===== src/rtl/uxrx_pkg.sv =====
// uxrx_pkg: shared constants for the UxRX serial receiver.
//   - uxrx_state_e : receiver FSM state encoding
//   - MIN_LOAD     : smallest auto-baud count accepted into the baud register
// Build option: UXRX_PARITY_EN adds the PAR state (even-parity bit after DATA).
package uxrx_pkg;

    localparam int MIN_LOAD = 32;

`ifdef UXRX_PARITY_EN
    typedef enum logic [2:0] {
        ST_IDLE  = 3'd0,
        ST_START = 3'd1,
        ST_DATA  = 3'd2,
        ST_STOP  = 3'd3,
        ST_PAR   = 3'd4
    } uxrx_state_e;
`else
    typedef enum logic [1:0] {
        ST_IDLE  = 2'd0,
        ST_START = 2'd1,
        ST_DATA  = 2'd2,
        ST_STOP  = 2'd3
    } uxrx_state_e;
`endif

endpackage


===== src/rtl/uxrx_sync.sv =====
// uxrx_sync: 2-flop synchronizer for the serial line plus falling-edge detect.
// Ports:
//   clk      in   system clock
//   rst      in   synchronous active-high reset (flops reset to idle-high)
//   rx_async in   raw serial line
//   rx_sync  out  synchronized line level
//   rx_fall  out  one-cycle strobe on a synchronized 1->0 transition
module uxrx_sync (
    input  logic clk,
    input  logic rst,
    input  logic rx_async,
    output logic rx_sync,
    output logic rx_fall
);

    logic rx_meta;
    logic rx_dly;

    always_ff @(posedge clk) begin
        if (rst) begin
            rx_meta <= 1'b1;
            rx_sync <= 1'b1;
            rx_dly  <= 1'b1;
        end else begin
            rx_meta <= rx_async;
            rx_sync <= rx_meta;
            rx_dly  <= rx_sync;
        end
    end

    assign rx_fall = rx_dly & ~rx_sync;

endmodule


===== src/rtl/uxrx_receiver.sv =====
// uxrx_receiver: 8N1 serial receiver timed from an auto-baud measured count.
// Ports:
//   clk, rst        clock, synchronous active-high reset
//   UxRX            serial line (async, idle high)
//   ABAUD           auto-baud active; receiver forced idle
//   ldReg, brgCnt   load strobe and measured 8-bit-time count
//   rxData, rxValid received byte and unread flag; rxRd clears rxValid
//   UxRXIF          one-cycle pulse when rxData is written
//   FERR, OERR      sticky framing / overrun flags
//   PERR            sticky parity flag (only with UXRX_PARITY_EN)
// Build option: UXRX_PARITY_EN inserts an even-parity bit after the data.
//
// state   | meaning
// --------+---------------------------------------------------------
// IDLE    | waiting for a start edge (or for line high after FERR)
// START   | half-bit wait, then confirm start bit is still low
// DATA    | sampling 8 data bits, LSB first, one per bit time
// PAR     | sampling the even-parity bit (parity build only)
// STOP    | sampling the stop bit, then deliver or flag the byte
module uxrx_receiver
    import uxrx_pkg::*;
#(
    parameter int               CNT_W   = 16,
    parameter logic [CNT_W-1:0] DEF_BRG = CNT_W'(16'd6944)
) (
    input  logic             clk,
    input  logic             rst,
    input  logic             UxRX,
    input  logic             ABAUD,
    input  logic             ldReg,
    input  logic [CNT_W-1:0] brgCnt,
    output logic [7:0]       rxData,
    output logic             rxValid,
    input  logic             rxRd,
    output logic             UxRXIF,
    output logic             FERR,
    output logic             OERR
`ifdef UXRX_PARITY_EN
    ,
    output logic             PERR
`endif
);

    localparam logic [CNT_W-1:0] MIN_LD = CNT_W'(MIN_LOAD);

    logic             rx_s;
    logic             rx_fall;
    logic [CNT_W-1:0] brg_reg;

    uxrx_state_e      state, state_n;
    logic [CNT_W-1:0] timer, timer_n;
    logic [CNT_W-1:0] frame_bit_t, frame_bit_t_n;
    logic [7:0]       shift, shift_n;
    logic [2:0]       bit_cnt, bit_cnt_n;
    logic             wait_high, wait_high_n;
    logic [7:0]       data_n;
    logic             valid_n, if_n, ferr_n, oerr_n;
    logic             tc;
`ifdef UXRX_PARITY_EN
    logic             perr_n;
`endif

    uxrx_sync u_sync (
        .clk      (clk),
        .rst      (rst),
        .rx_async (UxRX),
        .rx_sync  (rx_s),
        .rx_fall  (rx_fall)
    );

    // The baud register may change at any time; a frame in flight keeps the
    // bit time captured when it left IDLE.
    always_ff @(posedge clk) begin
        if (rst) begin
            brg_reg <= DEF_BRG;
        end else if (ldReg && (brgCnt >= MIN_LD)) begin
            brg_reg <= brgCnt;
        end
    end

    always_ff @(posedge clk) begin
        if (rst) begin
            state       <= ST_IDLE;
            timer       <= '0;
            frame_bit_t <= '0;
            shift       <= '0;
            bit_cnt     <= '0;
            wait_high   <= 1'b0;
            rxData      <= '0;
            rxValid     <= 1'b0;
            UxRXIF      <= 1'b0;
            FERR        <= 1'b0;
            OERR        <= 1'b0;
`ifdef UXRX_PARITY_EN
            PERR        <= 1'b0;
`endif
        end else begin
            state       <= state_n;
            timer       <= timer_n;
            frame_bit_t <= frame_bit_t_n;
            shift       <= shift_n;
            bit_cnt     <= bit_cnt_n;
            wait_high   <= wait_high_n;
            rxData      <= data_n;
            rxValid     <= valid_n;
            UxRXIF      <= if_n;
            FERR        <= ferr_n;
            OERR        <= oerr_n;
`ifdef UXRX_PARITY_EN
            PERR        <= perr_n;
`endif
        end
    end

    // Terminal count: a load of N expires N cycles later.
    assign tc = (timer <= CNT_W'(1));

    always_comb begin
        state_n       = state;
        timer_n       = (timer != '0) ? timer - CNT_W'(1) : timer;
        frame_bit_t_n = frame_bit_t;
        shift_n       = shift;
        bit_cnt_n     = bit_cnt;
        wait_high_n   = wait_high;
        data_n        = rxData;
        valid_n       = rxRd ? 1'b0 : rxValid;
        if_n          = 1'b0;
        ferr_n        = FERR;
        oerr_n        = OERR;
`ifdef UXRX_PARITY_EN
        perr_n        = PERR;
`endif

        if (ABAUD) begin
            state_n = ST_IDLE;
        end else begin
            case (state)
                ST_IDLE: begin
                    if (wait_high) begin
                        if (rx_s) begin
                            wait_high_n = 1'b0;
                        end
                    end else if (rx_fall) begin
                        state_n       = ST_START;
                        timer_n       = brg_reg >> 4;
                        frame_bit_t_n = brg_reg >> 3;
                        bit_cnt_n     = '0;
                    end
                end
                ST_START: begin
                    if (tc) begin
                        if (!rx_s) begin
                            state_n = ST_DATA;
                            timer_n = frame_bit_t;
                        end else begin
                            state_n = ST_IDLE;
                        end
                    end
                end
                ST_DATA: begin
                    if (tc) begin
                        shift_n   = {rx_s, shift[7:1]};
                        bit_cnt_n = bit_cnt + 3'd1;
                        timer_n   = frame_bit_t;
                        if (bit_cnt == 3'd7) begin
`ifdef UXRX_PARITY_EN
                            state_n = ST_PAR;
`else
                            state_n = ST_STOP;
`endif
                        end
                    end
                end
`ifdef UXRX_PARITY_EN
                ST_PAR: begin
                    if (tc) begin
                        if (^{shift, rx_s}) begin
                            perr_n = 1'b1;
                        end
                        state_n = ST_STOP;
                        timer_n = frame_bit_t;
                    end
                end
`endif
                ST_STOP: begin
                    if (tc) begin
                        state_n = ST_IDLE;
                        if (rx_s) begin
                            // A read in the completing cycle frees the buffer,
                            // so the new byte wins over the clear.
                            if (rxValid && !rxRd) begin
                                oerr_n = 1'b1;
                            end else begin
                                data_n  = shift;
                                valid_n = 1'b1;
                                if_n    = 1'b1;
                            end
                        end else begin
                            ferr_n      = 1'b1;
                            wait_high_n = 1'b1;
                        end
                    end
                end
                default: begin
                    state_n = ST_IDLE;
                end
            endcase
        end
    end

endmodule


===== config.mk =====
export PLATFORM = asap7
export DESIGN_NAME = uxrx_receiver
export DESIGN_NICKNAME = d
export VERILOG_FILES = /design/src/rtl/uxrx_pkg.sv /design/src/rtl/uxrx_sync.sv /design/src/rtl/uxrx_receiver.sv
export SDC_FILE = /design/constraint.sdc
export NUM_CORES = 1
export LEC_CHECK = 0
export ABC_CLOCK_PERIOD_IN_PS = 450
export BUFFER_PORTS_ARGS = -buffer_cell BUFx2_ASAP7_75t_R
export CORE_ASPECT_RATIO = 0.9
export CORE_MARGIN = 2
export CORE_UTILIZATION = 30
export CORNER = TC
export CTS_CLUSTER_DIAMETER = 10
export CTS_CLUSTER_SIZE = 14
export DETAILED_ROUTE_END_ITERATION = 6
export PLACE_DENSITY = 0.53
export SETUP_SLACK_MARGIN = 40.0
export SLEW_MARGIN = 20
export SYNTH_ARGS = -nofsm -noshare
export SYNTH_HDL_FRONTEND = slang
export SYNTH_HIERARCHICAL = 1
export SYNTH_MINIMUM_KEEP_SIZE = 0
export SYNTH_SLANG_ARGS = --single-unit

===== constraint.sdc =====
# times in ps, capacitances in fF
create_clock -name clk -period 450 [get_ports clk]
set_input_delay 45 -clock clk [delete_from_list [all_inputs] [get_ports clk]]
set_output_delay 45 -clock clk [all_outputs]
set_load 5 [all_outputs]

## After elaboration in Yosys (flattened, before gate mapping)

Cells that the tools add are included.

- Flip-flop bits (word level): 74
- Bits in latches: 0
- Bits in writable memories: 0
- Bits in read-only memories: 0
- Input port bits: 22
- Output and inout bits: 12
- Logic and storage cells: 86
- Memories: 0

- Add/subtract/negate cells: 2
- Multipliers: 0
- Divide/modulo/power cells: 0
- Order comparisons: 2
- Equality and inequality tests: 11
- Shift operators: 0
- Multiplexer cells: 32
- Bitwise operators: 7
- Reductions and logical operators: 17

Operators with widths:

| kind | count |
|---|---|
| $mux 16 | 7 |
| $pmux 16 s3 | 1 |
| $ge 16x6->1 const B | 1 |
| $le 16x1->1 const B | 1 |
| $reduce_bool 16->1 | 1 |
| $sub 16x1->16 const B | 1 |
| $reduce_and 5->1 | 3 |
| $mux 2 | 7 |
| $ne 2x2->1 const B | 7 |
| $reduce_and 4->1 | 3 |
| $mux 1 | 11 |
| $mux 3 | 3 |
| $pmux 2 s4 | 1 |
| $not 1->1 | 6 |
| $pmux 3 s2 | 1 |
| $reduce_and 6->1 | 1 |
| $reduce_or 5->1 | 1 |
| $eq 2x2->1 const B | 2 |
| $reduce_bool 2->1 | 2 |
| $add 3x1->3 const B | 1 |
| $eq 3x3->1 const B | 1 |
| $reduce_and 3->1 | 1 |
| $eq 2x1->1 const B | 1 |
| $logic_and 1x1->1 | 2 |
| other kinds (5) | 5 |

## Longest topological paths before layout

Gate-level depths: netlist of the first run.

- Depth after elaboration: 7
- Depth in mapped cells: 9
- Depth with buffers taken out: 7

## By module

Netlist of the first run, hierarchy kept.

Modules (own cells, without submodules):

| module | instances | cells each | area an instance (sq um) | sequential area each (sq um) |
|---|---|---|---|---|
| uxrx_receiver | 1 | 367 | 49.368 | 19.829 |
| uxrx_sync | 1 | 9 | 1.429 | 0.875 |

## Worst setup path after synthesis of the first run

Ideal clock, no wire load.

- Path type: register -> register
- Start point: reg timer[1]
- End point: reg timer[14]
- Library setup time: 5.0 ps
- Arrival time: 283.9 ps
- Required time: 445.0 ps
- Setup slack: 161.0 ps
- Stages on the path, launching flop included: 7
- Buffers on the path: 1
- Period minus slack after synthesis: 289.0 ps
- Cells stage by stage: DFFHQNx1 AND5x2 AND4x1 BUFx3 AND5x1 XNOR2x2 AND2x4

- Word-level cells in the longest chain between the ends: 6
- Elaborated cells between the ends (all ways): 11
- Classes of those cells: add/sub: 1; order compare: 1; mux: 8; reduce/logical: 1

Ends and longest elaborated chain:

| item | line | source |
|---|---|---|
| start: declaration | uxrx_receiver.sv:51 | `logic [CNT_W-1:0] timer, timer_n;` |
| start signal: assignment | uxrx_receiver.sv:99 | `timer <= timer_n;` |
| $sub 16x1->16 / $reduce_bool 16->1 (equally long branches) | uxrx_receiver.sv:120 | `timer_n = (timer != '0) ? timer - CNT_W'(1) : timer;` |
| $mux 16 | uxrx_receiver.sv:120 |  |
| $mux 16 (on tied branches) | uxrx_receiver.sv:152, uxrx_receiver.sv:143 |  |
| $mux 16 (on tied branches) | uxrx_receiver.sv:151, uxrx_receiver.sv:139 |  |
| $pmux 16 s3 | uxrx_receiver.sv:137 | `case (state)` |
| $mux 16 (*) | uxrx_receiver.sv:134 | `if (ABAUD) begin` |

Mark *: on every way between the ends. The rest lies on a longest branch, timed or not.
A chain may end at the register's enable or synchronous reset.

## Final worst setup path of the first run

- Start point: reg timer[8]
- End point: reg timer[12]

Same word-level chain as after synthesis.

==> metrics, run 1 <==
outcome completed; WP data required 500 ps; Mapped Area 50.8 µm²; crit path max fanout 12; setup TNS 0 ps; Layout area overhead 9.96%; main flop type after synthesis DFFHQNx1; r2r setup slk 94 ps; Post-DP HPWL 665 µm; Clock Tree Root BUFx4; CP max stage cell AND4x1; Worst Max-Slew Pin Slew 165 ps; Reg2Reg Depth 5; Initial Util 30.6%; first-pass GRT wire length 1480 µm; All-Layer GR Usage 3.91%; Post-route DRC 0; CTS buffer count 9; Starting DRT DRC Count 56; vias in the first global route 3,046; async set-or-reset flop fraction in the synthesized netlist 0%; Die H 16.3 µm; peak supply drop 0.00249 V; Seq/Total Area, Yosys 40.8%; max_slew headroom 48.4%; Tcrit/Tclk final 79.2%; Static Leak 47.9 nW; final wirelength 912 µm; crit path cell chain AND4x1 > AND4x1 > OAI21x1 > OR3x1 > AOI21x1; clk_skew 3.73 ps; min-delay src brgCnt[5]; startpoint types flip-flop; CP delay by family, top simple AND/OR/NAND/NOR gates; Distinct cells, synth 36; worst skew pair latency 63 ps; GRT overflow 0; Antenna diodes 0; startpoint of the worst register-to-register path timer[8]; Setup CP Type flip-flop to flip-flop; I/O Pins 34; postcts setup bufs 0; Max Fclk 2.81 GHz; Final Cell Area 55.9 µm²; M4 wire length 55 µm; Setup crit end kind flip-flop; max-slew violation count 0; Buf/Inv on CP 0; worst hold path type primary input to flip-flop; Avg WL per Cell 1.84 µm; Placed Area 54.0 µm²; worst setup margin 93.8 ps; CP max stage delay 76 ps; H-Tree Depth 3; layout cell share with drive strength beyond 1 31.3%; max cap viols 0; hold path depth 2; CTS tree built; M2 wire length 424 µm; core area 166 µm²; register bit total from synthesis 71; DR pass1 iterations 3; gpl congestion 0.535; row cnt 45; clock-pin slew on the worst setup and hold paths 23 ps; Vias per Instance 6.65; die area 290 µm²; Antenna Nets Post-Route 0; Synth warnings 33; synthesized area per cell 0.135 µm²; number of vias in the routed layout 3,296; final hold vios 0; max reg flops 16; Setup Viol. Count Final 0; total power 0.000555 W; post-synthesis cell count 376; CTS max path bufs 2; RSZ-0062 raised after global routing no; hold path endpoint brg_reg[5]; worst hold slack 8.39 ps; pin count of the biggest net entering global routing 29; PwrDens 9940 nW/µm²; dpl ws 87.2 ps; Die W 17.7 µm; Final min period 356 ps; Sink Count 71; Port-buffer cells 30; Detail Route M3 WL 404 µm; Mapped Nets 398; reg-to-reg endpoint timer[12]; critical path arrival 406 ps; crit-path most repeated cell AND4x1; Final nets 423
-- worst register-to-register path: cells and delay by family, from the launching register on --
kind	cells	stage delay (ps)
DFF	1	69
AOI/OAI and AO/OA	2	85
and+or+nand+nor	3	191
-- layout by cell type (no fill, tap or decap), drive strengths merged, types with 6 or more instances in the layout --
cell	synthesis	routed
DFFHQN	71	71
AO32	11	11
AND4	7	7
OAI21	11	11
AOI21	7	7
BUF	22	51
INV	44	45
AND2	10	10
XNOR2	6	6
AND3	20	20
OR2	9	9
OAI22	11	11
NAND2	48	48
AO21	12	12
OA21	7	7
NOR2	15	15
OA211	35	35
AOI211	9	9
-- through the flow --
step	instances	utilization, %
global placement	479	32.5
detailed placement	479	32.5
finish	496	33.6
floorplan	376	-
CTS	495	33.6
global route	496	33.6
-- report_power, final --
group	internal, W	switching [W]	leakage [nW]
Sequential	0.000217	0.0000226	15.7
Clock	0.0000695	0.0000650	2.24
Combinational	0.0000863	0.0000952	30.0
-- layer usage --
| metal | vias up | part of all wire, % | track usage, % |
|---|---|---|---|
| M1 | 1373 | - | - |
| M3 | 102 | 44 | 6.74 |
| M2 | 1793 | 46 | 9.41 |
| M4 | 28 | 6.0 | 1.27 |
| M6 | 0 | 0 | 0 |
| M5 | 0 | 3.1 | 1.76 |
| M7 | - | 0 | 0 |
-- Yosys cell counts (all sizes together), types with 4 or more instances --
cell type  instances  share of area (%)
OA21               7                1.4
BUF               22                4.1
AND3              20                3.4
AOI21              7                1.6
AOI211             9                3.1
AND5               5                1.8
OAI21             11                2.5
INV               44                3.9
OA211             35                8.0
XNOR2              6                1.9
OAI22             11                3.2
OR4                4               0.80
AO21              12                2.1
DFFHQN            71                 41
OR2                9                1.5
AND4               7                1.4
AND2              10                1.8
NOR2              15                2.8
OR3                5               0.86
NAND2             48                8.3
AO32              11                2.5
-- cell type report --
cell class / count / area [µm²]
multi-input cells: 239 / 26.0
inverters: 44 / 1.98
clock buffers: 15 / 1.75
repair buffers: 36 / 2.70
fillers: 768 / 110
flip-flops and latches: 71 / 20.7
clock inverters: 1 / 0.0729
well taps: 90 / 2.62
-- cells by family after synthesis --
kind of cell | after synthesis | synth area share [%]
AND/OR/NAND/NOR | 128 | 24.2
XOR/XNOR | 6 | 1.89
flip-flops | 71 | 40.8
buffers and inverters | 66 | 8.01
AO/OA/AOI/OAI | 105 | 25.2
-- how the worst max path moves through the flow --
stage | from | end | cells after the start
6_report | timer[8] | timer[12] | 5
5_1_grt | timer[8] | timer[12] | 5
4_1_cts | timer[8] | timer[12] | 5
3_5_place_dp | timer[8] | timer[10] | 5
3_3_place_gp | timer[8] | timer[8] | 5
2_1_floorplan | timer[1] | timer[14] | 6
-- timing repair --
item / in CTS / in global routing
resized for setup: 0 / 0
endpoints found under the hold margin: 0 / 1
hold buffers: 0 / 1
Note: power is estimated with default switching activity, not from simulation.
==> run 2: changes to the inputs <==
ABC_CLOCK_PERIOD_IN_PS = 370   (was 450)
clock period = 370 ps   (was 450 ps; I/O delays follow)
==> metrics, run 2 (synthesis results as in run 1) <==
Antenna diodes 0; Port-buffer cells 30; I/O Pins 34; CP max stage delay 70 ps; max_slew headroom 73.3%; max-slew violation count 0; peak supply drop 0.00269 V; Initial Util 30.6%; vias in the first global route 3,099; max reg flops 16; die area 290 µm²; Setup Viol. Count Final 0; All-Layer GR Usage 4.13%; pin count of the biggest net entering global routing 37; Placed Instances 485; final hold vios 0; CTS buffer count 9; crit path max fanout 8; Die W 17.7 µm; worst setup margin 63.9 ps; Die H 16.3 µm; final wirelength 959 µm; dpl ws 37.4 ps; Final Cell Area 57.7 µm²; clk_skew 4.13 ps; CP max stage cell DFFHQNx1; setup TNS 0 ps; Antenna Nets Post-Route 0; Vias per Instance 6.61; core area 166 µm²; Clock Tree Root BUFx4; hold path depth 2; first-pass GRT wire length 1550 µm; worst skew pair latency 63 ps; row cnt 45; Placed Area 54.5 µm²; most common cell after layout, fill and taps aside DFFHQNx1; WP data required 428 ps; startpoint types flip-flop; Layout area overhead 13.6%; CTS tree built; max cap viols 0; most frequent cells in the layout DFFHQNx1, NAND2x1, INVx1, BUFx2, OA211x2; layout cell share with drive strength beyond 1 34.4%; critical path arrival 364 ps; GRT overflow 0; Setup crit end kind flip-flop; Finished Layout Cells 514; Post-DP HPWL 684 µm; Worst Max-Slew Pin Slew 85.3 ps; Max Fclk 3.27 GHz; CTS max path bufs 2; Sink Count 71; Final min period 306 ps; Setup CP Type flip-flop to flip-flop; Tcrit/Tclk final 82.7%; clock-pin slew on the worst setup and hold paths 23 ps; Final nets 441; gpl congestion 0.521; RSZ-0062 raised after global routing no; DR pass1 iterations 2; crit path cell chain AND4x2 > AND4x1 > BUFx3 > OAI21x1 > OR3x1 > OA211x2; Starting DRT DRC Count 80; worst hold path type primary input to flip-flop; Post-route DRC 0; Avg WL per Cell 1.87 µm; Reg2Reg Depth 6; PwrDens 12,300 nW/µm²; Static Leak 51.0 nW; H-Tree Depth 3; number of vias in the routed layout 3,398; outcome completed
run 2: changes by cell type in the layout (fill, tap and decap cells not counted), sizes merged:
| cell | before | now |
|---|---|---|
| INV | 45 | 46 |
| BUF | 51 | 68 |
run 2: final timing paths:
check                  from  slack (ps)              to
min reg2reg  u_sync/rx_meta          46  u_sync/rx_sync
min               brgCnt[6]           6      brg_reg[6]
max reg2reg        timer[8]          64      bit_cnt[0]
max                timer[8]          64      bit_cnt[0]
run 2: cell type report:
type | count | area [µm²]
Clock buffer | 14 | 1.91
Clock inverter | 2 | 0.204
Fill cell | 771 | 108
Inverter | 44 | 1.98
Multi-Input combinational cell | 239 | 26.0
Sequential cell | 71 | 20.7
Tap cell | 90 | 2.62
Timing Repair Buffer | 54 | 4.26
run 2: critical path: cells and delay by family, from the launching register on:
kind / cells / cell delay (ps)
compound gates: 2 / 48
buf+inv: 1 / 33
flops: 1 / 70
simple gates: 3 / 147
run 2: per-layer routing:
| metal | vias up | track usage (%) | routed length [µm] |
|---|---|---|---|
| M4 | 26 | 1.87 | 64 |
| M6 | 0 | 0 | 0 |
| M2 | 1843 | 9.35 | 436 |
| M1 | 1409 | - | - |
| M7 | - | 0 | 0 |
| M5 | 0 | 1.32 | 23 |
| M3 | 120 | 7.64 | 435 |
run 2: what timing repair did:
action	in CTS	in global routing
resized for setup	1	0
endpoints found under the setup margin	3	4
hold buffers	3	7
hold endpoints to repair	2	7
setup buffers	0	3
pin swaps	0	1
run 2: power breakdown:
part           switching, W  internal, W  total (W)
sequential        0.0000275     0.000264   0.000291
combinational      0.000119     0.000114   0.000233
clock             0.0000840     0.000102   0.000186
total              0.000230     0.000479   0.000710
run 2: metrics by stage:
step,util [%],hold slack [ps],power [W]
global placement,32.8,46.1,0.000529
detailed placement,32.8,46.3,0.000529
floorplan,-,37.6,0.000516
CTS,34.2,0.269,0.000712
global route,34.8,0.261,0.000734
finish,34.8,6.13,0.000710
